### config.mk
export PLATFORM = ihp-sg13g2
export DESIGN_NAME = shifter_result_fifo
export DESIGN_NICKNAME = d
export VERILOG_FILES = /design/src/rtl/shifter_result_fifo.sv
export SDC_FILE = /design/constraint.sdc
export NUM_CORES = 1
export LEC_CHECK = 0
export ABC_AREA = 0
export BUFFER_PORTS_ARGS = -buffer_cell sg13g2_buf_2
export CORE_MARGIN = 17
export CORE_UTILIZATION = 40
export DETAILED_ROUTE_END_ITERATION = 8
export GPL_TIMING_DRIVEN = 1
export HOLD_SLACK_MARGIN = 0.06
export PLACE_DENSITY = 0.68
export SLEW_MARGIN = 10
export SYNTH_ARGS = -nofsm -noshare
export SYNTH_HDL_FRONTEND = slang
export SYNTH_SLANG_ARGS = --single-unit
### constraint.sdc
create_clock -name clk -period 1.4 [get_ports clk]
set_input_delay 0.28 -clock clk [delete_from_list [all_inputs] [get_ports clk]]
set_output_delay 0.28 -clock clk [all_outputs]
set_load 0.02 [all_outputs]
### src/rtl/shifter_result_fifo.sv
// Result buffer behind the fixed-latency shifter: FWFT FIFO plus an
// issue-credit counter that covers beats still in flight.
module shifter_result_fifo #(
    parameter int WIDTH = 16,
    parameter int DEPTH = 8,
    localparam int CNT_W = $clog2(DEPTH + 1)
) (
    input  logic             clk,
    input  logic             rst,
    input  logic             issue,
    output logic             issue_ok,
    input  logic             v_in,
    input  logic [WIDTH-1:0] din,
    output logic             m_valid,
    input  logic             m_ready,
    output logic [WIDTH-1:0] m_data,
    output logic [CNT_W-1:0] count,
    output logic             overflow,
    output logic             proto_err
);

    localparam int PTR_W = $clog2(DEPTH);
    localparam logic [CNT_W-1:0] FULL = CNT_W'(DEPTH);

    logic [WIDTH-1:0] mem_q [DEPTH];
    logic [PTR_W-1:0] wr_ptr_q, wr_ptr_d;
    logic [PTR_W-1:0] rd_ptr_q, rd_ptr_d;
    logic [CNT_W-1:0] occ_q, occ_d;
    logic [CNT_W-1:0] infl_q, infl_d;
    logic             ovf_q, ovf_d;
    logic             perr_q, perr_d;
    logic             push, pop, full;
    logic [CNT_W:0]   credit_sum;

    assign full    = (occ_q == FULL);
    assign m_valid = (occ_q != '0);
    assign pop     = m_valid && m_ready;
    assign push    = v_in && (!full || pop);

    assign m_data    = mem_q[rd_ptr_q];
    assign count     = occ_q;
    assign overflow  = ovf_q;
    assign proto_err = perr_q;

    // One extra bit so occ + infl can never wrap before the compare
    assign credit_sum = {1'b0, occ_q} + {1'b0, infl_q};
    assign issue_ok   = (credit_sum < (CNT_W+1)'(DEPTH));

    always_comb begin
        wr_ptr_d = wr_ptr_q;
        rd_ptr_d = rd_ptr_q;
        occ_d    = occ_q;
        infl_d   = infl_q;
        ovf_d    = ovf_q;
        perr_d   = perr_q;

        if (push) wr_ptr_d = wr_ptr_q + 1'b1;
        if (pop)  rd_ptr_d = rd_ptr_q + 1'b1;

        unique case ({push, pop})
            2'b10:   occ_d = occ_q + 1'b1;
            2'b01:   occ_d = occ_q - 1'b1;
            default: occ_d = occ_q;
        endcase

        if (v_in && !push) ovf_d = 1'b1;

        unique case ({issue, v_in})
            2'b10: begin
                if (infl_q != FULL) infl_d = infl_q + 1'b1;
            end
            2'b01: begin
                if (infl_q == '0) perr_d = 1'b1;
                else              infl_d = infl_q - 1'b1;
            end
            default: infl_d = infl_q;
        endcase
    end

    always_ff @(posedge clk or posedge rst) begin
        if (rst) begin
            wr_ptr_q <= '0;
            rd_ptr_q <= '0;
            occ_q    <= '0;
            infl_q   <= '0;
            ovf_q    <= 1'b0;
            perr_q   <= 1'b0;
        end else begin
            wr_ptr_q <= wr_ptr_d;
            rd_ptr_q <= rd_ptr_d;
            occ_q    <= occ_d;
            infl_q   <= infl_d;
            ovf_q    <= ovf_d;
            perr_q   <= perr_d;
        end
    end

    // Storage is data-only, so it carries no reset
    always_ff @(posedge clk) begin
        if (push) mem_q[wr_ptr_q] <= din;
    end

endmodule
==> results_tabular.tex, run 1 <==
\begin{tabular}{lr}
\hline
Metric & Value \\
\hline
\multicolumn{2}{l}{\textbf{Critical path}} \\
Critical Path Start & rd\_ptr\_q[0] \\
Data required, critical path & 1.12 ns \\
Crit-path max cell delay & 0.23 ns \\
Arr. time, crit path & 1.25 ns \\
Worst R2R Start & count[0] \\
Worst setup slack for register-to-register paths & 0.06 ns \\
Critical Path Start Type & register \\
R2r worst-path depth & 8 \\
Cell with the most instances on the worst path & sg13g2\_buf\_8 \\
CP max FO & 6 \\
Kind of capture point of the worst setup path & primary output \\
Worst setup path end & m\_data[14] \\
Sequence of cells on the critical path & buf\_16 -> buf\_8 -> mux4\_1 -> mux2\_2 -> buf\_8 \\
Critical-path top delay cell & sg13g2\_mux4\_1 \\
Start-to-end type of the worst setup path & register to primary output \\
Capturing point of the worst reg2reg path & mem\_q[5][9] \\
\multicolumn{2}{l}{\textbf{Detailed routing}} \\
Number of remaining DRC errors & 0 \\
Post-Route WL & 20700 um \\
Remaining antenna violation count & 0 \\
Avg Vias per Cell & 5.78 \\
Routed wire per std cell & 29.1 um \\
1st-iter DRT viols & 147 \\
Number of iterations in the first detailed-routing pass & 4 \\
Routed via count & 4113 \\
\multicolumn{2}{l}{\textbf{Timing}} \\
Worst-case setup margin in the final layout & -0.128 ns \\
Period Utilization, post-route & 1.09 \\
Post-route clock skew & 0.0168 ns \\
Final Hold Vio Count & 0 \\
Max-slew violation count & 0 \\
Unrepaired setup endpoints after global routing & true \\
Worst rel slew slack & 0.870 \\
Number of max-fanout violations in the final report & 1 \\
Maximum achievable frequency & 654 MHz \\
Period minus WS final & 1.53 ns \\
Total of endpoints with negative setup slack in the final report & 17 \\
Slew of the pin with the lowest slew margin & 0.326 ns \\
\multicolumn{2}{l}{\textbf{Clocking}} \\
Number of levels in the clock H-tree & 5 \\
Source-to-sink clock delay at the later pin of the worst-skew pair & 0.38 ns \\
Clock Pin Slew Worst Setup and Hold Paths & 0.03 ns \\
Deepest clock path buffer count & 3 \\
CTS Buf Count & 49 \\
CTS tree & done \\
Clk sinks & 144 \\
Root buf cell & sg13g2\_buf\_8 \\
\multicolumn{2}{l}{\textbf{Floorplan}} \\
Vertical extent of the die & 213 um \\
Number of well taps & 0 \\
Die width & 213 um \\
Initial Utilization & 0.413 \\
Die Footprint & 0.0453 mm2 \\
Io pins & 45 \\
Rows & 46 \\
Placeable core area & 0.0310 mm2 \\
\multicolumn{2}{l}{\textbf{Power}} \\
Tot Pwr & 20200 uW \\
Leakage Power & 1.08 uW \\
Max IR drop VDD & 26.6 mV \\
Power density cells & 1270 mW/mm2 \\
\multicolumn{2}{l}{\textbf{Layout}} \\
Layout area overhead & 24.6\% \\
Fin cells & 712 \\
Nets@finish & 719 \\
Proportion of layout cells with a drive suffix above 1 & 0.229 \\
ANT cells & 0 \\
Filler cell count in the final layout & 1594 \\
Cell area after layout & 0.0159 mm2 \\
\multicolumn{2}{l}{\textbf{Synth}} \\
Count of cell types in the netlist & 34 \\
Synth Register Bits & 144 \\
Sequential-to-total area share from yosys stat & 0.552 \\
Mapped cell area & 0.0128 mm2 \\
Average size of a mapped cell & 27.1 um2 \\
Cell count after synthesis & 471 \\
Yosys warns & 1 \\
\multicolumn{2}{l}{\textbf{Global route}} \\
Total track usage & 0.0630 \\
Number of global-route vias before repair & 4448 \\
Number of antenna violations at the first check in global routing & 0 \\
Largest net degree at the start of global routing & 17 \\
Global-route wire length before repair & 32000 um \\
Grt total ovfl & 0 \\
\multicolumn{2}{l}{\textbf{Flow run}} \\
Max-capacitance violation count & 0 \\
\multicolumn{2}{l}{\textbf{Placed design}} \\
Number of I/O port buffers & 44 \\
Routability congestion estimate from global placement & 0.472 \\
DP Area & 0.0139 mm2 \\
HPWL reported at the end of detailed placement & 14900 um \\
Placed cell count & 640 \\
Pre-CTS setup slack & 0.0205 ns \\
\multicolumn{2}{l}{\textbf{Outcome}} \\
Outcome & complete, but fails checks \\
Failing checks & fanout limit, setup timing \\
\multicolumn{2}{l}{\textbf{Min path}} \\
Min-Delay Path Class & primary input to register \\
\hline
\end{tabular}
-- flip-flops by register name, summed over array words and instances (netlist names) --
name,count
rd_ptr_q,3
mem_q,128
wr_ptr_q,3
infl_q,4
overflow,1
count,4
proto_err,1
-- per-layer routing --
layer	global-route usage	part of all wire	wire length, um	vias to the layer above
Metal2	0.152	0.53	11000	1864
Metal4	0	0.012	245	0
Metal5	0	0	0	-
Metal1	-	-	-	2203
Metal3	0.105	0.46	9450	46
-- Yosys cell counts --
master / instances / area, um2
sg13g2_dfrbpq_1: 144 / 7050
sg13g2_mux2_1: 140 / 2540
sg13g2_mux4_1: 32 / 1220
sg13g2_buf_1: 28 / 203
sg13g2_buf_8: 12 / 283
sg13g2_o21ai_1: 11 / 99.8
sg13g2_nor2_1: 9 / 65.3
sg13g2_mux2_2: 8 / 160
sg13g2_nand2_1: 7 / 50.8
sg13g2_nand3_1: 7 / 63.5
sg13g2_buf_16: 6 / 272
sg13g2_nand2b_1: 6 / 54.4
sg13g2_nor2b_1: 6 / 54.4
sg13g2_a21oi_1: 5 / 45.4
sg13g2_buf_2: 5 / 45.4
sg13g2_nand3b_1: 5 / 63.5
sg13g2_inv_1: 4 / 21.8
sg13g2_nor4_2: 4 / 87.1
sg13g2_xnor2_1: 4 / 58.1
sg13g2_buf_4: 3 / 43.5
sg13g2_nor3_1: 3 / 27.2
sg13g2_nor4_1: 3 / 32.7
sg13g2_a21o_1: 2 / 25.4
sg13g2_a221oi_1: 2 / 29.0
sg13g2_a22oi_1: 2 / 21.7
sg13g2_and2_1: 2 / 18.1
sg13g2_nand2b_2: 2 / 29.0
sg13g2_nor3_2: 2 / 32.7
sg13g2_xor2_1: 2 / 29.0
sg13g2_inv_2: 1 / 7.26
sg13g2_nand4_1: 1 / 10.9
sg13g2_or2_1: 1 / 9.07
sg13g2_or4_2: 1 / 16.3
sg13g2_tiehi: 1 / 7.26
-- kinds of logic after synthesis --
| family | share of synthesized area |
|---|---|
| multiplexers | 0.307 |
| buffers and inverters | 0.0686 |
| AO/OA/AOI/OAI | 0.0173 |
| other | 0.000568 |
| flip-flops | 0.552 |
| XOR/XNOR | 0.00681 |
| AND/OR/NAND/NOR | 0.0481 |
-- layout make-up --
class	instances	area (um2)	share of cell area
tie	128	929	0.0583
multi-input combinational	267	4870	0.306
inverter	5	29.0	0.00182
sequential	144	7060	0.444
clock buffer	49	1500	0.0945
timing repair buffer	103	1440	0.0906
clock inverter	16	87.1	0.00547
-- worst min-delay path by stage --
| stage | cells after the start | start | endpoint | slack, ns |
|---|---|---|---|---|
| after global placement | 1 | proto_err | proto_err | 0.28 |
| final | 2 | din[1] | mem_q[0][1] | 0.16 |
| after global routing | 2 | din[2] | mem_q[1][2] | 0.1 |
| after CTS | 3 | v_in | wr_ptr_q[0] | 0.14 |
| after detailed placement | 1 | proto_err | proto_err | 0.28 |
| after floorplan | 2 | wr_ptr_q[0] | wr_ptr_q[0] | 0.29 |
-- report_power, final --
part | internal, uW | switching [uW]
clock network | 3420 | 1470
registers | 8360 | 796
logic | 3890 | 2220
-- worst max-delay path: cells and delay by family, from the launching register on --
family   cells  cell delay (ns)
buf+inv      3             0.27
flops        1             0.21
mux          2             0.41
-- what timing repair did --
action                                  in CTS  in global routing
endpoints found under the setup margin      18                 34
setup buffers                                4                  3
resized for setup                           35                  9
hold buffers                                 0                  0
pin swaps                                    2                  1
cloned                                       0                  0
-- cell usage in the layout (no fill, tap or decap), types with 8 or more instances in the layout --
cell             count
sg13g2_inv_1        20
sg13g2_mux2_2       10
sg13g2_buf_8        57
sg13g2_mux2_1      138
sg13g2_buf_4         8
sg13g2_buf_2        51
sg13g2_tiehi       128
sg13g2_o21ai_1      11
sg13g2_mux4_1       32
sg13g2_dfrbpq_1    139
sg13g2_buf_1        16
sg13g2_buf_16       20
sg13g2_nor2_1        9
-- per-stage QoR --
| stage | util | setup TNS [ns] | hold slack [ns] |
|---|---|---|---|
| after floorplan | - | 0 | 0.288 |
| after global placement | 0.449 | 0 | 0.276 |
| after detailed placement | 0.449 | 0 | 0.277 |
| after CTS | 0.512 | -2.17 | 0.136 |
| after global routing | 0.514 | -2.49 | 0.0999 |
| final | 0.514 | -1.48 | 0.159 |
Power figures use the tool's default switching activity.
==> run 2: changes to the inputs <==
--- a/config.mk
+++ b/config.mk
@@ -7,12 +7,15 @@
 export LEC_CHECK = 0
 export ABC_AREA = 0
 export BUFFER_PORTS_ARGS = -buffer_cell sg13g2_buf_2
+export CELL_PAD_IN_SITES_DETAIL_PLACEMENT = 0
+export CELL_PAD_IN_SITES_GLOBAL_PLACEMENT = 1
 export CORE_MARGIN = 17
 export CORE_UTILIZATION = 40
 export DETAILED_ROUTE_END_ITERATION = 8
 export GPL_TIMING_DRIVEN = 1
 export HOLD_SLACK_MARGIN = 0.06
-export PLACE_DENSITY = 0.68
+export PLACE_DENSITY = 0.75
+export REMOVE_ABC_BUFFERS = 1
 export SLEW_MARGIN = 10
 export SYNTH_ARGS = -nofsm -noshare
 export SYNTH_HDL_FRONTEND = slang
==> results_tabular.tex, run 2 (same netlist as run 1, synthesis figures left out) <==
\begin{tabular}{lr}
\hline
Metric & Value \\
\hline
\multicolumn{2}{l}{\textbf{Floorplan}} \\
Placeable core area & 0.0310 mm2 \\
Initial Utilization & 0.413 \\
Vertical extent of the die & 213 um \\
Die Footprint & 0.0453 mm2 \\
Io pins & 45 \\
Die width & 213 um \\
Number of well taps & 0 \\
Rows & 46 \\
\multicolumn{2}{l}{\textbf{Global route}} \\
Largest net degree at the start of global routing & 17 \\
Total track usage & 0.0627 \\
Number of antenna violations at the first check in global routing & 0 \\
Number of global-route vias before repair & 4522 \\
Global-route wire length before repair & 32200 um \\
Grt total ovfl & 0 \\
\multicolumn{2}{l}{\textbf{Min path}} \\
Min-Delay Path Class & primary input to register \\
Worst hold path startpoint & din[15] \\
Count of cells along the worst hold path & 2 \\
\multicolumn{2}{l}{\textbf{Power}} \\
Power density cells & 1260 mW/mm2 \\
Tot Pwr & 20000 uW \\
Sw power & 4440 uW \\
Max IR drop VDD & 10.9 mV \\
Leakage Power & 1.08 uW \\
Power Internal & 15600 uW \\
Switching Fraction & 0.222 \\
Clock Power Share & 0.244 \\
Sequential Power Share & 0.455 \\
Combinational Power Share & 0.300 \\
\multicolumn{2}{l}{\textbf{Timing}} \\
Worst-case setup margin in the final layout & -0.112 ns \\
Period Utilization, post-route & 1.08 \\
Period minus WS final & 1.51 ns \\
Number of max-fanout violations in the final report & 1 \\
Unrepaired setup endpoints after global routing & true \\
Total of endpoints with negative setup slack in the final report & 17 \\
Final Hold Vio Count & 0 \\
Slew of the pin with the lowest slew margin & 0.283 ns \\
Post-route clock skew & 0.0100 ns \\
Worst rel slew slack & 0.887 \\
Max-slew violation count & 0 \\
Maximum achievable frequency & 661 MHz \\
\multicolumn{2}{l}{\textbf{Layout}} \\
Filler cell count in the final layout & 1627 \\
Layout area overhead & 24.3\% \\
Highest-count cells in the layout ignoring fill and taps & 142 x sg13g2\_dfrbpq\_1, 138 x sg13g2\_mux2\_1, 128 x sg13g2\_tiehi, 56 x sg13g2\_buf\_2, 49 x sg13g2\_buf\_8 \\
ANT cells & 0 \\
Nets@finish & 724 \\
Most flops, register & mem\_q \\
Proportion of layout cells with a drive suffix above 1 & 0.219 \\
Flip-flop count of the largest register, all copies and words added & 128 \\
Most common cell after layout, fill and taps aside & sg13g2\_dfrbpq\_1 \\
Utilization of the core after routing & 0.513 \\
\multicolumn{2}{l}{\textbf{Placed design}} \\
HPWL reported at the end of detailed placement & 14800 um \\
Routability congestion estimate from global placement & 0.494 \\
Number of I/O port buffers & 44 \\
\multicolumn{2}{l}{\textbf{Detailed routing}} \\
Post-Route WL & 20900 um \\
Number of remaining DRC errors & 0 \\
Avg Vias per Cell & 5.73 \\
Remaining antenna violation count & 0 \\
Routed wire per std cell & 29.1 um \\
Routed via count & 4109 \\
1st-iter DRT viols & 185 \\
Number of iterations in the first detailed-routing pass & 4 \\
\multicolumn{2}{l}{\textbf{Critical path}} \\
Kind of capture point of the worst setup path & primary output \\
Worst R2R Start & count[0] \\
Start-to-end type of the worst setup path & register to primary output \\
Critical Path Start & rd\_ptr\_q[0] \\
Critical Path Start Type & register \\
Arr. time, crit path & 1.23 ns \\
R2r worst-path depth & 7 \\
Data required, critical path & 1.12 ns \\
CP max FO & 5 \\
\multicolumn{2}{l}{\textbf{Clocking}} \\
Number of levels in the clock H-tree & 5 \\
Clock Pin Slew Worst Setup and Hold Paths & 0.03 ns \\
Deepest clock path buffer count & 3 \\
Source-to-sink clock delay at the later pin of the worst-skew pair & 0.37 ns \\
Root buf cell & sg13g2\_buf\_8 \\
Clk sinks & 144 \\
Number of hold buffers added after cts & 0 \\
CTS Buf Count & 49 \\
CTS tree & done \\
\multicolumn{2}{l}{\textbf{Outcome}} \\
Failing checks & fanout limit, setup timing \\
Outcome & complete, but fails checks \\
\multicolumn{2}{l}{\textbf{Flow run}} \\
Max-capacitance violation count & 0 \\
\hline
\end{tabular}
-- run 2: cell type report --
cell class	instances	area, um2	share of cell area
Sequential cell	144	7060	0.444
Multi-Input combinational cell	267	4860	0.306
Clock buffer	49	1500	0.0947
Timing Repair Buffer	108	1420	0.0893
Tie cell	128	929	0.0585
Clock inverter	16	87.1	0.00548
Inverter	5	29.0	0.00183
-- run 2: worst max-delay path, cell delays in order (launching register included) --
cell and delay [ns]:
sg13g2_dfrbpq_2 0.21, sg13g2_buf_8 0.11, sg13g2_buf_16 0.08, sg13g2_mux4_1 0.22
sg13g2_mux2_2 0.16, sg13g2_buf_8 0.09
-- run 2: repair_timing --
| action | CTS | global route |
|---|---|---|
| resized for setup | 26 | 19 |
| setup buffers | 3 | 9 |
| pin swaps | 4 | 5 |
| hold endpoints to repair | 0 | 0 |
| endpoints found under the setup margin | 18 | 55 |
| cloned | 0 | 0 |
-- run 2: per-stage QoR --
step | worst slack, ns | area (um2) | TNS (ns) | hold WS (ns) | cells
2_1_floorplan | -0.749 | 12900 | -47.83 | 0.288 | 544
5_1_grt | -0.164 | 15900 | -2.34 | 0.126 | 717
3_3_place_gp | -0.0401 | 13900 | -0.634 | 0.281 | 642
3_5_place_dp | -0.0482 | 13900 | -0.759 | 0.283 | 642
4_1_cts | -0.131 | 15700 | -1.76 | 0.133 | 710
6_report | -0.112 | 15900 | -1.45 | 0.162 | 717
-- run 2: path summary, 6_finish.rpt --
check                               end  slack (ns)
setup reg to reg           mem_q[6][14]        0.11
min in group asynchronous      count[0]        0.22
max in group asynchronous     infl_q[0]        0.91
setup / recovery             m_data[14]       -0.11
hold / removal             mem_q[7][15]        0.16
hold reg to reg               proto_err        0.29
-- run 2: power by group through the flow --
stage	Clock [uW]	Sequential, uW	Combinational (uW)
finish	4890	9120	6020
global route	5140	9280	6440
CTS	4950	9130	5820
detailed placement	0	9160	5410
global placement	0	9060	5320
floorplan	0	9250	3720
-- run 2: per-layer routing --
metal   GRT usage  up-vias  wire [um]
Metal1          -     2207          -
Metal3      0.103       40       9300
Metal4          0        0        160
Metal2      0.153     1862      11400
Metal5          0        -          0
==> run 3: changes to the inputs <==
--- a/config.mk
+++ b/config.mk
@@ -6,15 +6,15 @@
 export NUM_CORES = 1
 export LEC_CHECK = 0
 export ABC_AREA = 0
-export BUFFER_PORTS_ARGS = -buffer_cell sg13g2_buf_2
 export CELL_PAD_IN_SITES_DETAIL_PLACEMENT = 0
 export CELL_PAD_IN_SITES_GLOBAL_PLACEMENT = 1
 export CORE_MARGIN = 17
 export CORE_UTILIZATION = 40
 export DETAILED_ROUTE_END_ITERATION = 8
+export DONT_BUFFER_PORTS = 1
 export GPL_TIMING_DRIVEN = 1
 export HOLD_SLACK_MARGIN = 0.06
-export PLACE_DENSITY = 0.75
+export PLACE_DENSITY = 0.73
 export REMOVE_ABC_BUFFERS = 1
 export SLEW_MARGIN = 10
 export SYNTH_ARGS = -nofsm -noshare
==> results_tabular.tex, run 3 (same netlist as run 1, synthesis figures left out) <==
\begin{tabular}{lr}
\hline
Metric & Value \\
\hline
\multicolumn{2}{l}{\textbf{Timing}} \\
Number of max-fanout violations in the final report & 1 \\
Total of endpoints with negative setup slack in the final report & 16 \\
Maximum achievable frequency & 688 MHz \\
Period Utilization, post-route & 1.04 \\
Slew of the pin with the lowest slew margin & 0.367 ns \\
Setup Total Neg Slack & -0.586 ns \\
Unrepaired setup endpoints after global routing & true \\
Post-route clock skew & 0.0137 ns \\
Worst-case setup margin in the final layout & -0.0542 ns \\
Final Hold Vio Count & 0 \\
Period minus WS final & 1.45 ns \\
Max-slew violation count & 0 \\
Worst rel slew slack & 0.854 \\
\multicolumn{2}{l}{\textbf{Floorplan}} \\
Io pins & 45 \\
Placeable core area & 0.0310 mm2 \\
Rows & 46 \\
Die Footprint & 0.0453 mm2 \\
Initial Utilization & 0.413 \\
Vertical extent of the die & 213 um \\
Number of well taps & 0 \\
Die width & 213 um \\
\multicolumn{2}{l}{\textbf{Min path}} \\
Min-Delay Path Class & primary input to asynchronous set/reset pin \\
\multicolumn{2}{l}{\textbf{Clocking}} \\
Deepest clock path buffer count & 3 \\
CTS Buf Count & 49 \\
Source-to-sink clock delay at the later pin of the worst-skew pair & 0.38 ns \\
Clock Pin Slew Worst Setup and Hold Paths & 0.03 ns \\
Number of levels in the clock H-tree & 5 \\
Root buf cell & sg13g2\_buf\_8 \\
Clk sinks & 144 \\
CTS tree & done \\
\multicolumn{2}{l}{\textbf{Detailed routing}} \\
1st-iter DRT viols & 116 \\
Routed wire per std cell & 30.2 um \\
Remaining antenna violation count & 0 \\
Number of remaining DRC errors & 0 \\
Avg Vias per Cell & 5.90 \\
Number of iterations in the first detailed-routing pass & 4 \\
Post-Route WL & 20400 um \\
Routed via count & 3995 \\
\multicolumn{2}{l}{\textbf{Critical path}} \\
R2r worst-path depth & 6 \\
Delay-heaviest family, CP & multiplexers \\
Data required, critical path & 1.12 ns \\
Kind of capture point of the worst setup path & primary output \\
Critical Path Start Type & register \\
Start-to-end type of the worst setup path & register to primary output \\
Crit-path max cell delay & 0.24 ns \\
Arr. time, crit path & 1.17 ns \\
Sequence of cells on the critical path & buf\_8 -> buf\_16 -> mux4\_1 -> mux2\_2 \\
Worst R2R Start & count[0] \\
Critical Path Start & rd\_ptr\_q[0] \\
CP Depth & 4 \\
Worst setup slack for register-to-register paths & 0.14 ns \\
Critical path buffer and inverter count & 2 \\
Worst setup path end & m\_data[0] \\
Critical-path top delay cell & sg13g2\_mux4\_1 \\
Capturing point of the worst reg2reg path & mem\_q[6][2] \\
CP max FO & 7 \\
\multicolumn{2}{l}{\textbf{Placed design}} \\
Number of I/O port buffers & 0 \\
HPWL reported at the end of detailed placement & 14400 um \\
Pre-CTS setup slack & 0.0699 ns \\
Routability congestion estimate from global placement & 0.483 \\
DP Area & 0.0133 mm2 \\
Placed cell count & 591 \\
\multicolumn{2}{l}{\textbf{Global route}} \\
Largest net degree at the start of global routing & 17 \\
Total track usage & 0.0624 \\
Global routing usage on Metal4 & 0 \\
Layer with the highest usage after global routing & Metal2 \\
Metal2 usage & 0.147 \\
Global-route wire length before repair & 32100 um \\
Number of antenna violations at the first check in global routing & 0 \\
Grt total ovfl & 0 \\
Number of global-route vias before repair & 4512 \\
Fraction of Metal3 tracks used by global routing & 0.107 \\
\multicolumn{2}{l}{\textbf{Power}} \\
Power Internal & 15000 uW \\
Power density cells & 1250 mW/mm2 \\
Sequential Power Share & 0.473 \\
Clock Power Share & 0.254 \\
Combinational Power Share & 0.273 \\
Leakage Power & 1.09 uW \\
Sw power & 4310 uW \\
Max IR drop VDD & 8.65 mV \\
Switching Fraction & 0.223 \\
\multicolumn{2}{l}{\textbf{Layout}} \\
Highest-count cells in the layout ignoring fill and taps & 139 x sg13g2\_dfrbpq\_1, 128 x sg13g2\_tiehi, 124 x sg13g2\_mux2\_1, 38 x sg13g2\_buf\_8, 32 x sg13g2\_mux4\_1 \\
Cell area after layout & 0.0155 mm2 \\
Utilization of the core after routing & 0.500 \\
Flip-flop count of the largest register, all copies and words added & 128 \\
Proportion of layout cells with a drive suffix above 1 & 0.182 \\
Nets@finish & 684 \\
Most common cell after layout, fill and taps aside & sg13g2\_dfrbpq\_1 \\
Most flops, register & mem\_q \\
ANT cells & 0 \\
Filler cell count in the final layout & 1632 \\
Layout area overhead & 21.2\% \\
Fin cells & 677 \\
\multicolumn{2}{l}{\textbf{Outcome}} \\
Failing checks & fanout limit, setup timing \\
Outcome & complete, but fails checks \\
\multicolumn{2}{l}{\textbf{Flow run}} \\
Max-capacitance violation count & 0 \\
\hline
\end{tabular}
==> run 3: power by group through the flow <==
| stage | Clock (uW) | Sequential (uW) | Combinational (uW) |
|---|---|---|---|
| 2_1_floorplan | 0 | 9250 | 3720 |
| 3_3_place_gp | 0 | 9150 | 4800 |
| 5_1_grt | 5190 | 9300 | 5670 |
| 6_report | 4920 | 9140 | 5270 |
| 4_1_cts | 4970 | 9160 | 5340 |
| 3_5_place_dp | 0 | 9220 | 4850 |
==> run 3: worst register-to-register path: cells and delay by family (launching register included) <==
| family | cells | stage delay (ns) |
|---|---|---|
| DFF | 1 | 0.18 |
| buffers and inverters | 2 | 0.34 |
| and+or+nand+nor | 3 | 0.42 |
| muxes | 1 | 0.19 |
==> run 3: layout make-up <==
cell class / instances / area [um2] / share of cell area
multi-input combinational: 267 / 4900 / 0.316
inverter: 5 / 29.0 / 0.00187
clock inverter: 16 / 87.1 / 0.00562
sequential: 144 / 7060 / 0.456
clock buffer: 49 / 1500 / 0.0971
tie: 128 / 929 / 0.0600
timing repair buffer: 68 / 974 / 0.0629
==> run 3: repair_timing <==
action | 4_1_cts | 5_1_grt
endpoints found under the hold margin | 127 | 0
hold buffers | 19 | 0
pin swaps | 0 | 1
setup endpoints to repair | 18 | 28
resized for setup | 36 | 7
setup buffers | 2 | 0
==> run 3: stage by stage <==
stage               power [uW]  hold slack (ns)
floorplan                13000            0.288
global placement         14000            0.308
detailed placement       14100            0.309
CTS                      19500           0.0651
global route             20200           0.0702
finish                   19300           0.0769
==> run 3: worst min path at each step <==
stage	startpoint	to	slack [ns]	cells past startpoint
6_report	rst	infl_q[3]	0.08	1
5_1_grt	rst	infl_q[3]	0.07	1
4_1_cts	rst	infl_q[3]	0.07	1
3_5_place_dp	mem_q[4][11]	mem_q[4][11]	0.31	1
3_3_place_gp	mem_q[4][9]	mem_q[4][9]	0.31	1
2_1_floorplan	wr_ptr_q[0]	wr_ptr_q[0]	0.29	2
==> run 3: layer usage <==
metal	wire [um]	up-vias
Metal1	-	2127
Metal4	128	0
Metal5	0	-
Metal3	9600	21
Metal2	10700	1847
